**src/rtl/nibble_packer_pkg.sv**
```systemverilog
// Shared constants, state type and slot-placement helpers for the nibble packer.
// Optional flush support is controlled by the NIBBLE_PACKER_FLUSH_EN macro.
package nibble_pkg;

  localparam int NIBBLE_W = 4;

  typedef enum logic {
    COLLECT = 1'b0,
    LAST    = 1'b1
  } pack_state_e;

  function automatic int fill_width(input int num_nibbles);
    return $clog2(num_nibbles + 1);
  endfunction

  // Bit offset of nibble k within a word of num_nibbles nibbles.
  function automatic int slot_lsb(input int k, input int num_nibbles, input bit high_first);
    return high_first ? NIBBLE_W * (num_nibbles - 1 - k) : NIBBLE_W * k;
  endfunction

endpackage

```
**src/rtl/nibble_packer_if.sv**
```systemverilog
// Nibble-in / word-out handshake bundle for the nibble packer.
// Carries in_flush only when NIBBLE_PACKER_FLUSH_EN is defined.
interface nibble_packer_if #(
  parameter int NUM_NIBBLES = 2
);
  import nibble_pkg::*;

  localparam int W  = NIBBLE_W * NUM_NIBBLES;
  localparam int FW = fill_width(NUM_NIBBLES);

  logic [NIBBLE_W-1:0] in_nibble;
  logic                in_valid;
  logic                in_ready;
`ifdef NIBBLE_PACKER_FLUSH_EN
  logic                in_flush;
`endif
  logic [W-1:0]        out_data;
  logic                out_valid;
  logic                out_ready;
  logic [FW-1:0]       fill_level;

`ifdef NIBBLE_PACKER_FLUSH_EN
  modport master (
    output in_nibble, in_valid, in_flush, out_ready,
    input  in_ready, out_data, out_valid, fill_level
  );
  modport slave (
    input  in_nibble, in_valid, in_flush, out_ready,
    output in_ready, out_data, out_valid, fill_level
  );
`else
  modport master (
    output in_nibble, in_valid, out_ready,
    input  in_ready, out_data, out_valid, fill_level
  );
  modport slave (
    input  in_nibble, in_valid, out_ready,
    output in_ready, out_data, out_valid, fill_level
  );
`endif

endinterface

```
**src/rtl/nibble_packer_out_reg.sv**
```systemverilog
// One-entry valid/ready holding register for completed words.
module nibble_out_reg #(
  parameter int W = 8
) (
  input  logic         clk,
  input  logic         rst,
  input  logic [W-1:0] word,
  input  logic         load,
  output logic [W-1:0] out_data,
  output logic         out_valid,
  input  logic         out_ready
);

  // A load wins over a drain so back-to-back words never leave a bubble.
  always_ff @(posedge clk) begin
    if (rst) begin
      out_data  <= '0;
      out_valid <= 1'b0;
    end else if (load) begin
      out_data  <= word;
      out_valid <= 1'b1;
    end else if (out_valid && out_ready) begin
      out_valid <= 1'b0;
    end
  end

endmodule

```
**src/rtl/nibble_packer.sv**
```systemverilog
// Assembles a stream of nibbles into NUM_NIBBLES*4-bit words with one buffered output word.
// Define NIBBLE_PACKER_FLUSH_EN to add in_flush for early, zero-padded word completion.
module nibble_packer
  import nibble_pkg::*;
#(
  parameter int NUM_NIBBLES = 2,
  parameter bit HIGH_FIRST  = 1'b1
) (
  input logic      clk,
  input logic      rst,
  nibble_packer_if.slave bus
);

  localparam int W  = NIBBLE_W * NUM_NIBBLES;
  localparam int FW = fill_width(NUM_NIBBLES);
  localparam logic [FW-1:0] LAST_FILL = FW'(NUM_NIBBLES - 1);

  pack_state_e   state, state_next;
  logic [FW-1:0] fill, fill_next;
  logic [W-1:0]  acc, acc_next;
  logic [W-1:0]  slot_word, word, out_data;
  logic          flush, take, complete, out_valid;

`ifdef NIBBLE_PACKER_FLUSH_EN
  assign flush = bus.in_flush;
`else
  assign flush = 1'b0;
`endif

  // Only a finishing nibble can be blocked, and only by a full, undrained output register.
  assign bus.in_ready   = !((state == LAST || flush) && out_valid && !bus.out_ready);
  assign take           = bus.in_valid && bus.in_ready;
  assign complete       = take && (state == LAST || flush);
  assign word           = acc | slot_word;
  assign bus.fill_level = fill;
  assign bus.out_data   = out_data;
  assign bus.out_valid  = out_valid;

  always_comb begin
    slot_word = '0;
    for (int k = 0; k < NUM_NIBBLES; k++) begin
      if (take && fill == FW'(k)) begin
        slot_word[slot_lsb(k, NUM_NIBBLES, HIGH_FIRST) +: NIBBLE_W] = bus.in_nibble;
      end
    end
  end

  always_comb begin
    state_next = state;
    fill_next  = fill;
    acc_next   = acc;
    if (take) begin
      if (complete) begin
        fill_next = '0;
        acc_next  = '0;
      end else begin
        fill_next = fill + FW'(1);
        acc_next  = word;
      end
      state_next = (fill_next == LAST_FILL) ? LAST : COLLECT;
    end
  end

  always_ff @(posedge clk) begin
    if (rst) begin
      state <= COLLECT;
      fill  <= '0;
      acc   <= '0;
    end else begin
      state <= state_next;
      fill  <= fill_next;
      acc   <= acc_next;
    end
  end

  nibble_out_reg #(
    .W(W)
  ) out_reg (
    .clk      (clk),
    .rst      (rst),
    .word     (word),
    .load     (complete),
    .out_data (out_data),
    .out_valid(out_valid),
    .out_ready(bus.out_ready)
  );

endmodule
```
**src/flat_wrapper.sv**
```systemverilog
// flat-port wrapper written by rule: the top's interface ports become plain ports
module nibble_packer_flat import nibble_pkg::*;
#(
  parameter int NUM_NIBBLES = 2,
  parameter bit HIGH_FIRST  = 1'b1
)
  (clk, rst, bus_in_nibble, bus_in_valid, bus_out_ready, bus_in_ready, bus_out_data, bus_out_valid, bus_fill_level);
  nibble_packer_if #(.NUM_NIBBLES(NUM_NIBBLES)) bus_i ();
  input logic clk;
  input logic rst;
  input wire logic [$bits(bus_i.in_nibble)-1:0] bus_in_nibble;
  input wire logic [$bits(bus_i.in_valid)-1:0] bus_in_valid;
  input wire logic [$bits(bus_i.out_ready)-1:0] bus_out_ready;
  output wire logic [$bits(bus_i.in_ready)-1:0] bus_in_ready;
  output wire logic [$bits(bus_i.out_data)-1:0] bus_out_data;
  output wire logic [$bits(bus_i.out_valid)-1:0] bus_out_valid;
  output wire logic [$bits(bus_i.fill_level)-1:0] bus_fill_level;
  assign bus_i.in_nibble = bus_in_nibble;
  assign bus_i.in_valid = bus_in_valid;
  assign bus_i.out_ready = bus_out_ready;
  assign bus_in_ready = bus_i.in_ready;
  assign bus_out_data = bus_i.out_data;
  assign bus_out_valid = bus_i.out_valid;
  assign bus_fill_level = bus_i.fill_level;
  nibble_packer #(.NUM_NIBBLES(NUM_NIBBLES), .HIGH_FIRST(HIGH_FIRST)) u_core (.clk(clk), .rst(rst), .bus(bus_i));
endmodule
```
**config.mk**
```make
export PLATFORM = ihp-sg13g2
export DESIGN_NAME = nibble_packer_flat
export DESIGN_NICKNAME = d
export VERILOG_FILES = /design/src/rtl/nibble_packer_pkg.sv /design/src/rtl/nibble_packer_if.sv /design/src/rtl/nibble_packer_out_reg.sv /design/src/rtl/nibble_packer.sv /design/src/flat_wrapper.sv
export SDC_FILE = /design/constraint.sdc
export NUM_CORES = 1
export LEC_CHECK = 0
export ABC_AREA = 1
export BUFFER_PORTS_ARGS = -buffer_cell sg13g2_buf_2
export CORE_MARGIN = 20
export CORE_UTILIZATION = 46
export DETAILED_ROUTE_END_ITERATION = 16
export PLACE_DENSITY = 0.69
export RECOVER_POWER = 50
export SYNTH_ARGS = -nofsm -noshare
export SYNTH_HDL_FRONTEND = slang
export SYNTH_HIERARCHICAL = 1
export SYNTH_SLANG_ARGS = --single-unit
```
**constraint.sdc**
```tcl
create_clock -name clk -period 1.17 [get_ports clk]
set_input_delay 0.0585 -clock clk [delete_from_list [all_inputs] [get_ports clk]]
set_output_delay 0.0585 -clock clk [all_outputs]
set_load 0.02 [all_outputs]
```
==> results of run 1 <==
==> cells by family after synthesis <==
logic type	share of synthesized area, %
buf+inv	12.8
simple gates	36.7
other cells	0.711
compound gates	1.78
flops	48.0
==> worst max-delay path, cell delays in order (launching register included) <==
cell and delay, ps:
dfrbpq_1 200, nand3_1 70, buf_1 120, nand3_1 230
nor2_1 100, nor2_1 70, inv_1 60, nor2_2 40
nor3_2 60
==> flip-flops by register name, indices dropped and copies added, names as in the netlist <==
| register | cells |
|---|---|
| u_core/bus.fill_level | 2 |
| u_core/out_reg/out_data | 8 |
| u_core/out_reg/out_valid | 1 |
| u_core/state | 1 |
| u_core/acc | 8 |
==> synth_stat cells (all sizes together) <==
cell / instances / area (um^2)
a21oi: 4 / 36.3
and2: 1 / 9.07
buf: 4 / 88.9
dfrbpq: 20 / 980
inv: 26 / 172
nand2: 12 / 90.7
nand3: 13 / 118
nor2: 42 / 392
nor2b: 1 / 9.07
nor3: 8 / 131
tiehi: 2 / 14.5
==> metrics by stage <==
step | worst slack [ps] | std cells | cell area (um^2) | power, mW | util, %
after CTS | 74.4 | 179 | 2370 | 1.40 | 59.1
after floorplan | 190 | 151 | 2170 | 1.13 | -
after detailed placement | 98.3 | 173 | 2310 | 1.18 | 57.6
final | 98.8 | 180 | 2360 | 1.39 | 59.0
after global routing | 10.5 | 180 | 2360 | 1.45 | 59.0
after global placement | 136 | 173 | 2310 | 1.17 | 57.6
==> how the worst max path moves through the flow <==
stage,slack [ps],startpoint,cells after the start,end
CTS,70,u_core/state,6,u_core/out_reg/out_data[4]
global route,10,u_core/state,9,u_core/out_reg/out_data[4]
finish,100,u_core/state,8,u_core/out_reg/out_data[0]
floorplan,190,u_core/out_reg/out_valid,9,u_core/out_reg/out_data[7]
detailed placement,100,u_core/out_reg/out_valid,6,u_core/out_reg/out_data[4]
global placement,140,u_core/out_reg/out_valid,6,u_core/out_reg/out_data[1]
==> routing by layer <==
metal / part of all wire [%] / track usage, % / wire length [um] / vias to the layer above
Metal3: 42 / 6.39 / 1340 / 10
Metal2: 56 / 11.6 / 1780 / 357
Metal1: - / - / - / 488
Metal4: 1.7 / 0 / 55 / 0
Metal5: 0 / 0 / 0 / -
==> area by class of cell <==
class	instances	area, um^2
sequential	20	980
timing repair buffer	28	234
fill	241	1640
tie	20	145
clock buffer	5	45.4
inverter	26	174
multi-input combinational	81	786
==> power by group <==
group	switching, mW	total, mW	internal (mW)
sequential	0.0152	0.980	0.965
clock	0.144	0.229	0.0852
combinational	0.112	0.178	0.0654
==> what timing repair did <==
action,CTS,global route
hold buffers,1,0
endpoints found under the setup margin,0,4
resized for setup,0,1
setup buffers,0,1
endpoints found under the hold margin,1,0
==> results.md, run 1 <==
- Syn Area/Cell: between 15 and 20 um^2
- Starting density of the core: between 50% and 60%
- Clock Sinks: 20
- Fin crit period: around 1100 ps
- Diode count: 0
- Pin count of the biggest net entering global routing: 9
- Crit Path Max Fanout: 5
- Clock tree buffer depth: 2
- Crit Path Category: register to register
- Crit share post-route: 91.6%
- Sequential share of the synthesized area: 48.0%
- Initial antenna violation count: 0
- DP HPWL: between 2000 and 3000 um
- Final Hold Fails: 0
- Post-DR wirelength/cell: 17.6 um
- Die height: ~110 um
- Synthesis-to-layout area growth: 15.8%
- First-pass GRT wire length: approximately 5200 um
- Via count of the routed design: between 800 and 900
- # IOs: 20
- Placer Congestion: between 0.4 and 0.5
- Layout cell share with drive strength beyond 1: roughly 28%
- Hold WC Path Type: primary input to register
- CTS Buf Count: 5
- Endpoints failing setup: 0
- Final ANT Viol Nets: 0
- Yosys warning count: 5
- Hold_ws: ~72 ps
- Nets: 190
- CTS tree: built
- Critical path arrival: around 1100 ps
- Global Route Usage Sum: 4.33%
- DIE WIDTH: between 100 and 150 um
- Max Clk Rate: slightly above 900 MHz
- R2R Setup Slk: 100 ps
- CTS H-tree lvls: 2
- Later-pin clock latency in the skew report: ~190 ps
- Core area: between 4000 and 5000 um^2
- Most frequent cells in the layout: nor2_2 (24), inv_1 (23), dfrbpq_1 (20), tiehi (20)
- Unrepaired setup endpoints after global routing: false
- Status: finished clean
- Worst Setup End Kind: register
- Hold path depth: 4
- Number of cell rows: 16
- Yosys reg bits: 20
- Number of port buffers: 19
- Worst-path clk slew: ~60 ps
- Worst EP required: roughly 1200 ps
- VDD IR max: between 5 and 6 mV
- Worst R2R End: u_core/out_reg/out_data[0]
- Hold Startpoint: bus_out_ready
- First-pass iteration count of the detailed router: 4
- Grt ovf: 0
- Count of cell types in the netlist: 16
- Worst Max-Slew Pin Slew: 244 ps
- Setup TNS Final: 0 ps
- Worst-case reg-to-reg path depth: 8
- DR iter-0 viols: 42
- Well Taps: 0
- Vias in the first global route: ~880
- Worst Skew: about 5.2 ps
- Die area: roughly 11000 um^2
- Routed wire length: between 3000 and 4000 um
- Post-Syn Area: 2040 um^2
- Vias per cell: 4.75
- CTS root buf: buf_2
- Max-fanout violation count: 0
- Max-slew violations: 0
- LEAKAGE: between 100 and 150 nW
- Worst setup SP type: register
- Hold Path Sink: u_core/out_reg/out_valid
- # DRC: 0
- Commonest non-fill, non-tap cell in the layout: nor2_2
- Max-Cap Viols: 0
- Cell count after synthesis: between 100 and 150
- Slew headroom: between 90% and 100%
- Reg-to-reg startpoint: u_core/state
- Pwr Density: between 500 and 600 nW/um^2
No activity file was read; power rests on OpenSTA's default activity.
==> inputs of run 2 (changes only) <==
Settings changed: ABC_CLOCK_PERIOD_IN_PS from default to 1170, GPL_TIMING_DRIVEN from default to 0.
==> results.md, run 2 (synthesis results as in run 1) <==
- Max-Cap Viols: 0 (unchanged)
- DIE WIDTH: 107 um (unchanged)
- First-pass GRT wire length: 5580 um (+6.9%)
- Via count of the routed design: 875 (+2.3%)
- Delay-heaviest family, CP: buffers and inverters
- Vias per cell: 4.73 (-0.43%)
- # IOs: 20 (unchanged)
- Most frequent cells in the layout: nor2_2 (24), inv_1 (23), tiehi (20)
- Area after DPL: 2380 um^2 (+3.1%)
- Worst-path clk slew: 60 ps (about the same)
- Die area: 11400 um^2 (unchanged)
- Slowest cell on the critical path: dfrbpq_2
- CTS H-tree lvls: 2 (unchanged)
- Hold WC Path Type: primary input to register
- Fin area: 2490 um^2 (+5.5%)
- Routed wire length: 3400 um (+7.1%)
- # DRC: 0 (unchanged)
- Design Power: 1.41 mW (+1.3%)
- CTS Buf Count: 5 (unchanged)
- Number of port buffers: 19 (unchanged)
- Critical Path Most Common Cell: buf_8
- Pin count of the biggest net entering global routing: 9 (unchanged)
- Synthesis-to-layout area growth: 22.2%
- Die height: 107 um (unchanged)
- Max Clk Rate: 891 MHz (-4.5%)
- CTS tree: built
- Crit Path Max Fanout: 8 (+3)
- Crit Path Category: register to register
- Initial antenna violation count: 0 (unchanged)
- Final Hold Fails: 0 (unchanged)
- Final ANT Viol Nets: 0 (unchanged)
- Worst EP required: 1240 ps (about the same)
- Vias in the first global route: 909 (+3.4%)
- Starting density of the core: 51.0% (unchanged)
- Post-DR wirelength/cell: 18.4 um (+4.2%)
- VDD IR max: 3.59 mV (-31%)
- Clock tree buffer depth: 2 (unchanged)
- Critical path arrival: 1190 ps (+60 ps)
- Well Taps: 0 (unchanged)
- Grt ovf: 0 (unchanged)
- First-pass iteration count of the detailed router: 4 (unchanged)
- Number of cell rows: 16 (unchanged)
- Pwr Density: 563 nW/um^2 (-4.0%)
- DP HPWL: 2670 um (+3.3%)
- Max-fanout violation count: 0 (unchanged)
- Nets: 195 (+2.6%)
- Core area: 4010 um^2 (unchanged)
- Diode count: 0 (unchanged)
- Worst Max-Slew Pin Slew: 239 ps (-5.45 ps)
- Slew headroom: 90.5% (+0.22 points)
- Slowest stage delay, CP: 200 ps (-30 ps)
- Worst Setup End Kind: register
- Crit share post-route: 95.9% (+4.3 points)
- WL Metal3: 1380 um (+3.2%)
- Status: finished clean
- Fin crit period: 1120 ps (+50.7 ps)
- Fillcell total: 238 (-1.2%)
- WL Metal2: 1970 um (+11%)
- LEAKAGE: 103 nW (-5.6%)
- Hold Buf Count CTS: 0 (-1)
- Worst Skew: 2.38 ps (-2.86 ps)
- Later-pin clock latency in the skew report: 190 ps (about the same)
- Cell chain of the critical path: nand3_1 > buf_4 > nand3_1 > buf_8 > inv_2 > buf_16 > buf_8 > inv_16 > buf_8 > nor2_2 > nor3_2
- Max-slew violations: 0 (unchanged)
- Clock Sinks: 20 (unchanged)
- Commonest non-fill, non-tap cell in the layout: nor2_2
- Global Route Usage Sum: 4.65% (+0.32 points)
- DR iter-0 viols: 72 (+71%)
- CTS root buf: buf_2
- Placer Congestion: 0.483 (-0.17%)
- CP bufs+invs: 7 (+5)
- Metal4 routed WL: 42 um (-24%)
- Worst setup SP type: register
- Endpoints failing setup: 0 (unchanged)
- Layout cell share with drive strength beyond 1: 30.8% (+3.0 points)
-- run 2: cell count changes in the layout (fill, tap and decap cells not counted) --
cell           change
buf_1              +1
buf_16             +1
buf_2              -1
buf_4              +2
buf_8              +3
dfrbpq_1           -2
dfrbpq_2           +2
dlygate4sd3_1      -1
-- run 2: stage by stage --
| step | cells | setup TNS [ps] | utilization [%] | hold slack [ps] | setup slack [ps] |
|---|---|---|---|---|---|
| 2_1_floorplan | 151 | 0 | - | 179 | 190 |
| 4_1_cts | 181 | 0 | 62.1 | 65.1 | 10.3 |
| 3_5_place_dp | 175 | -4670 | 59.4 | 274 | -562 |
| 6_report | 185 | 0 | 62.3 | 75.0 | 48.1 |
| 3_3_place_gp | 170 | 0 | 58.5 | 263 | 187 |
| 5_1_grt | 185 | -63.1 | 62.3 | 57.2 | -16.0 |
-- run 2: cell type report --
class                      instances  area, um^2  share of cell area (%)
sequential                        20         983                    39.4
buffer                             3        74.4                    2.98
timing repair buffer              30         287                    11.5
multi-input combinational         81         786                    31.5
inverter                          26         174                    6.98
clock buffer                       5        45.4                    1.82
tie                               20         145                    5.82
-- run 2: metal layers --
layer / track usage [%] / up-vias / share of wire, %
Metal1: - / 500 / -
Metal2: 12.4 / 364 / 58
Metal5: 0 / - / 0
Metal3: 6.92 / 11 / 41
Metal4: 0 / 0 / 1.2
-- run 2: repair_timing --
item / CTS / global route
gates resized for setup: 12 / 0
setup buffers: 1 / 5
setup endpoints to repair: 9 / 8
-- run 2: worst paths after layout --
path                           endpoint                        from  slack, ps  depth (start not counted)
min reg2reg  u_core/out_reg/out_data[1]  u_core/out_reg/out_data[1]        310                          2
max          u_core/out_reg/out_data[0]    u_core/out_reg/out_valid         50                         11
max reg2reg  u_core/out_reg/out_data[0]    u_core/out_reg/out_valid         50                         11
min            u_core/bus.fill_level[0]                         rst         80                          3
-- run 2: power by group --
part / switching (mW) / internal, mW
Sequential: 0.0145 / 0.967
Combinational: 0.118 / 0.0830
Clock: 0.137 / 0.0850
Total: 0.270 / 1.14
-- run 2: worst register-to-register path, stage delays in order, from the launching register on --
cell	delay, ps
dfrbpq_2	200
nand3_1	50
buf_4	90
nand3_1	120
buf_8	120
inv_2	50
buf_16	70
buf_8	90
inv_16	30
buf_8	80
nor2_2	60
nor3_2	40
==> inputs of run 3 (changes only) <==
Settings changed: ABC_AREA 1 to default, CORE_AREA from default to 20 20 83 86, CORE_MARGIN 20 to default, CORE_UTILIZATION 46 to default, DIE_AREA from default to 0 0 103 106, PLACE_DENSITY 0.69 to 0.68.
==> results.md, run 3 <==
- Status: finished clean
- Sequential share of the synthesized area: 57.2% (+9.2 points)
- CTS H-tree lvls: 2 (unchanged)
- Critical path arrival: 1070 ps (-120 ps)
- Worst setup SP type: register
- Well Taps: 0 (unchanged)
- Hold Buf Count CTS: 0 (unchanged)
- Unrepaired setup endpoints after global routing: false
- Yosys warning count: 5 (unchanged)
- Yosys top cell area share: 57.2% (+9.2 points)
- Max-fanout violation count: 0 (unchanged)
- Yosys reg bits: 20 (unchanged)
- CTS tree: built
- Slowest stage delay, CP: 210 ps (about the same)
- Worst Max-Slew Pin Slew: 191 ps (-48.2 ps)
- Die area: 10900 um^2 (-3.9%)
- First-pass GRT wire length: 4920 um (-12%)
- Hold path depth: 3 (unchanged)
- Slew headroom: 92.4% (+1.9 points)
- FF/Latch Area: 980 um^2 (-0.37%)
- Grt ovf: 0 (unchanged)
- Global Route Usage Sum: 4.28% (-0.37 points)
- Clock Sinks: 20 (unchanged)
- Cell count after synthesis: 102 (-23%)
- Layout Cells excl Fill: 150 (-19%)
- Design Power: 1.33 mW (-5.7%)
- Syn Area/Cell: 16.8 um^2 (+9.4%)
- # DRC: 0 (unchanged)
- Most common cell in the netlist: dfrbpq_1
- Most frequent cells in the layout: dfrbpq_1 (20), tiehi (20), a21oi_1 (19)
- Max-slew violations: 0 (unchanged)
- R2R Setup Slk: 170 ps (+120 ps)
- Synthesis-to-layout area growth: 22.0%
- LEAKAGE: 110 nW (+6.4%)
- Fin crit period: 997 ps (-125 ps)
- Endpoints failing setup: 0 (unchanged)
- DP HPWL: 2390 um (-11%)
- Worst Skew: 2.87 ps (+0.488 ps)
- Cell taking the most area after synthesis: dfrbpq_1
- Cell chain of the critical path: nand3b_1 > buf_2 > buf_2 > nand4_1 > nand2_1 > nand2_1 > a21oi_2
- # IOs: 20 (unchanged)
- Layout cell share with drive strength beyond 1: 14.0% (-17 points)
- Post-CTS Setup Inserts: 0 (-1)
- Hold Path Sink: u_core/out_reg/out_valid
- Later-pin clock latency in the skew report: 190 ps (about the same)
- Setup TNS Final: 0 ps (unchanged)
- Multi-input logic area: 619 um^2 (-21%)
- Worst EP required: 1240 ps (about the same)
- Nets: 160 (-18%)
- Max-Cap Viols: 0 (unchanged)
- Initial antenna violation count: 0 (unchanged)
- Final ANT Viol Nets: 0 (unchanged)
- Clock tree buffer depth: 2 (unchanged)
- Core area: 3770 um^2 (-5.8%)
- Final Hold Fails: 0 (unchanged)
- Most common flop cell mapped by yosys: dfrbpq_1
- Crit Path Category: register to register
- Placer Congestion: 0.473 (-2.1%)
- DR iter-0 viols: 61 (-15%)
- Vias in the first global route: 802 (-12%)
- First-pass iteration count of the detailed router: 4 (unchanged)
- Worst R2R End: u_core/out_reg/out_data[4]
- Pwr Density: 634 nW/um^2 (+13%)
- Hold WC Path Type: primary input to register
- Post-Syn Area: 1710 um^2 (-16%)
- Diode count: 0 (unchanged)
- Number of cell rows: 16 (unchanged)
- Largest cells by area after synthesis: dfrbpq_1 (57%), a21oi_1 (10%), nand2_1 (6.8%), nand2b_1 (5.8%), nand4_1 (5.1%)
- Pin count of the biggest net entering global routing: 9 (unchanged)
- Hold_ws: 76.4 ps (+1.33 ps)
- Synth top cells by count: dfrbpq_1 (20), a21oi_1 (19), nand2_1 (16)
- Vias per cell: 5.17 (+9.4%)
- Max Clk Rate: 1000 MHz (+12%)
- Routed wire length: 3030 um (-11%)
- Crit Path Max Fanout: 8 (unchanged)
- VDD IR max: 3.15 mV (-12%)
- Crit share post-route: 85.2% (-11 points)
- Number of port buffers: 19 (unchanged)
- Worst Setup End Kind: register
- CTS root buf: buf_2
- DIE WIDTH: 103 um (-3.4%)
- Hold Startpoint: bus_out_ready
- Count of cell types in the netlist: 17 (+1)
- Die height: 106 um (-0.58%)
- Worst-case reg-to-reg path depth: 7 (-4)
- Starting density of the core: 45.4% (-5.6 points)
- CP bufs+invs: 2 (-5)
- CTS Buf Count: 5 (unchanged)
- Via count of the routed design: 776 (-11%)
- Delay-heaviest family, CP: simple AND/OR/NAND/NOR gates
- Post-DR wirelength/cell: 20.2 um (+9.8%)
- Slowest cell on the critical path: dfrbpq_1
- Worst-path clk slew: 60 ps (about the same)
- Fillcell total: 230 (-3.4%)
- Post-Place Cells: 145 (-17%)
- Reg-to-reg startpoint: u_core/state
run 3: changes by cell type after synthesis, sizes merged, moves of 3 or more:
cell,previous run,this run
a21oi,4,20
nor3,8,0
nand3,13,0
nand2,12,16
inv,26,11
a21o,0,4
nor2,42,1
nand3b,0,3
nand4,0,8
nand2b,0,11
run 3: worst reg2reg max path: cells and delay by family, from the launching register on:
family / cells / stage delay (ps)
AOI/OAI and AO/OA: 1 / 70
buffers and inverters: 2 / 210
and+or+nand+nor: 4 / 380
DFF: 1 / 210
run 3: final cells by class:
| type | count | share of cell area, % |
|---|---|---|
| sequential | 20 | 46.9 |
| multi-input combinational | 66 | 29.6 |
| timing repair buffer | 25 | 9.55 |
| tie | 20 | 6.94 |
| inverter | 11 | 2.95 |
| clock buffer | 5 | 2.17 |
| buffer | 3 | 1.91 |
run 3: layer usage:
layer   wire length, um  track usage (%)  vias to the layer above
Metal4               49                0                        0
Metal5                0                0                        -
Metal3             1160             5.76                       11
Metal2             1810             12.4                      335
Metal1                -                -                      430
run 3: per-stage QoR:
step | setup slack, ps | util, % | area (um^2)
final | 173 | 55.4 | 2090
after global routing | 50.4 | 55.4 | 2090
after CTS | 44.5 | 55.8 | 2100
after detailed placement | 57.3 | 54.6 | 2060
after global placement | 260 | 53.4 | 2020
after floorplan | 293 | - | 1840
run 3: power by group:
part	internal (mW)	switching [mW]
Sequential	0.961	0.0134
Clock	0.0850	0.141
Combinational	0.0529	0.0719
Total	1.10	0.226
run 3: cells by family after synthesis:
logic type,synth area share (%)
simple gates,22.1
compound gates,13.9
flops,57.2
buf+inv,5.93
other cells,0.847
run 3: timing repair:
| action | CTS | global route |
|---|---|---|
| endpoints found under the hold margin | 0 | 0 |
| setup endpoints to repair | 0 | 8 |
| gates resized for setup | 0 | 3 |
run 3: how the worst max path moves through the flow:
stage	start	endpoint	cells after the start
after floorplan	u_core/out_reg/out_valid	u_core/out_reg/out_data[4]	6
after global placement	u_core/state	u_core/out_reg/out_data[4]	5
after detailed placement	u_core/state	u_core/out_reg/out_data[4]	6
after CTS	u_core/state	u_core/out_reg/out_data[4]	6
after global routing	u_core/state	u_core/out_reg/out_data[2]	7
final	u_core/state	u_core/out_reg/out_data[4]	7
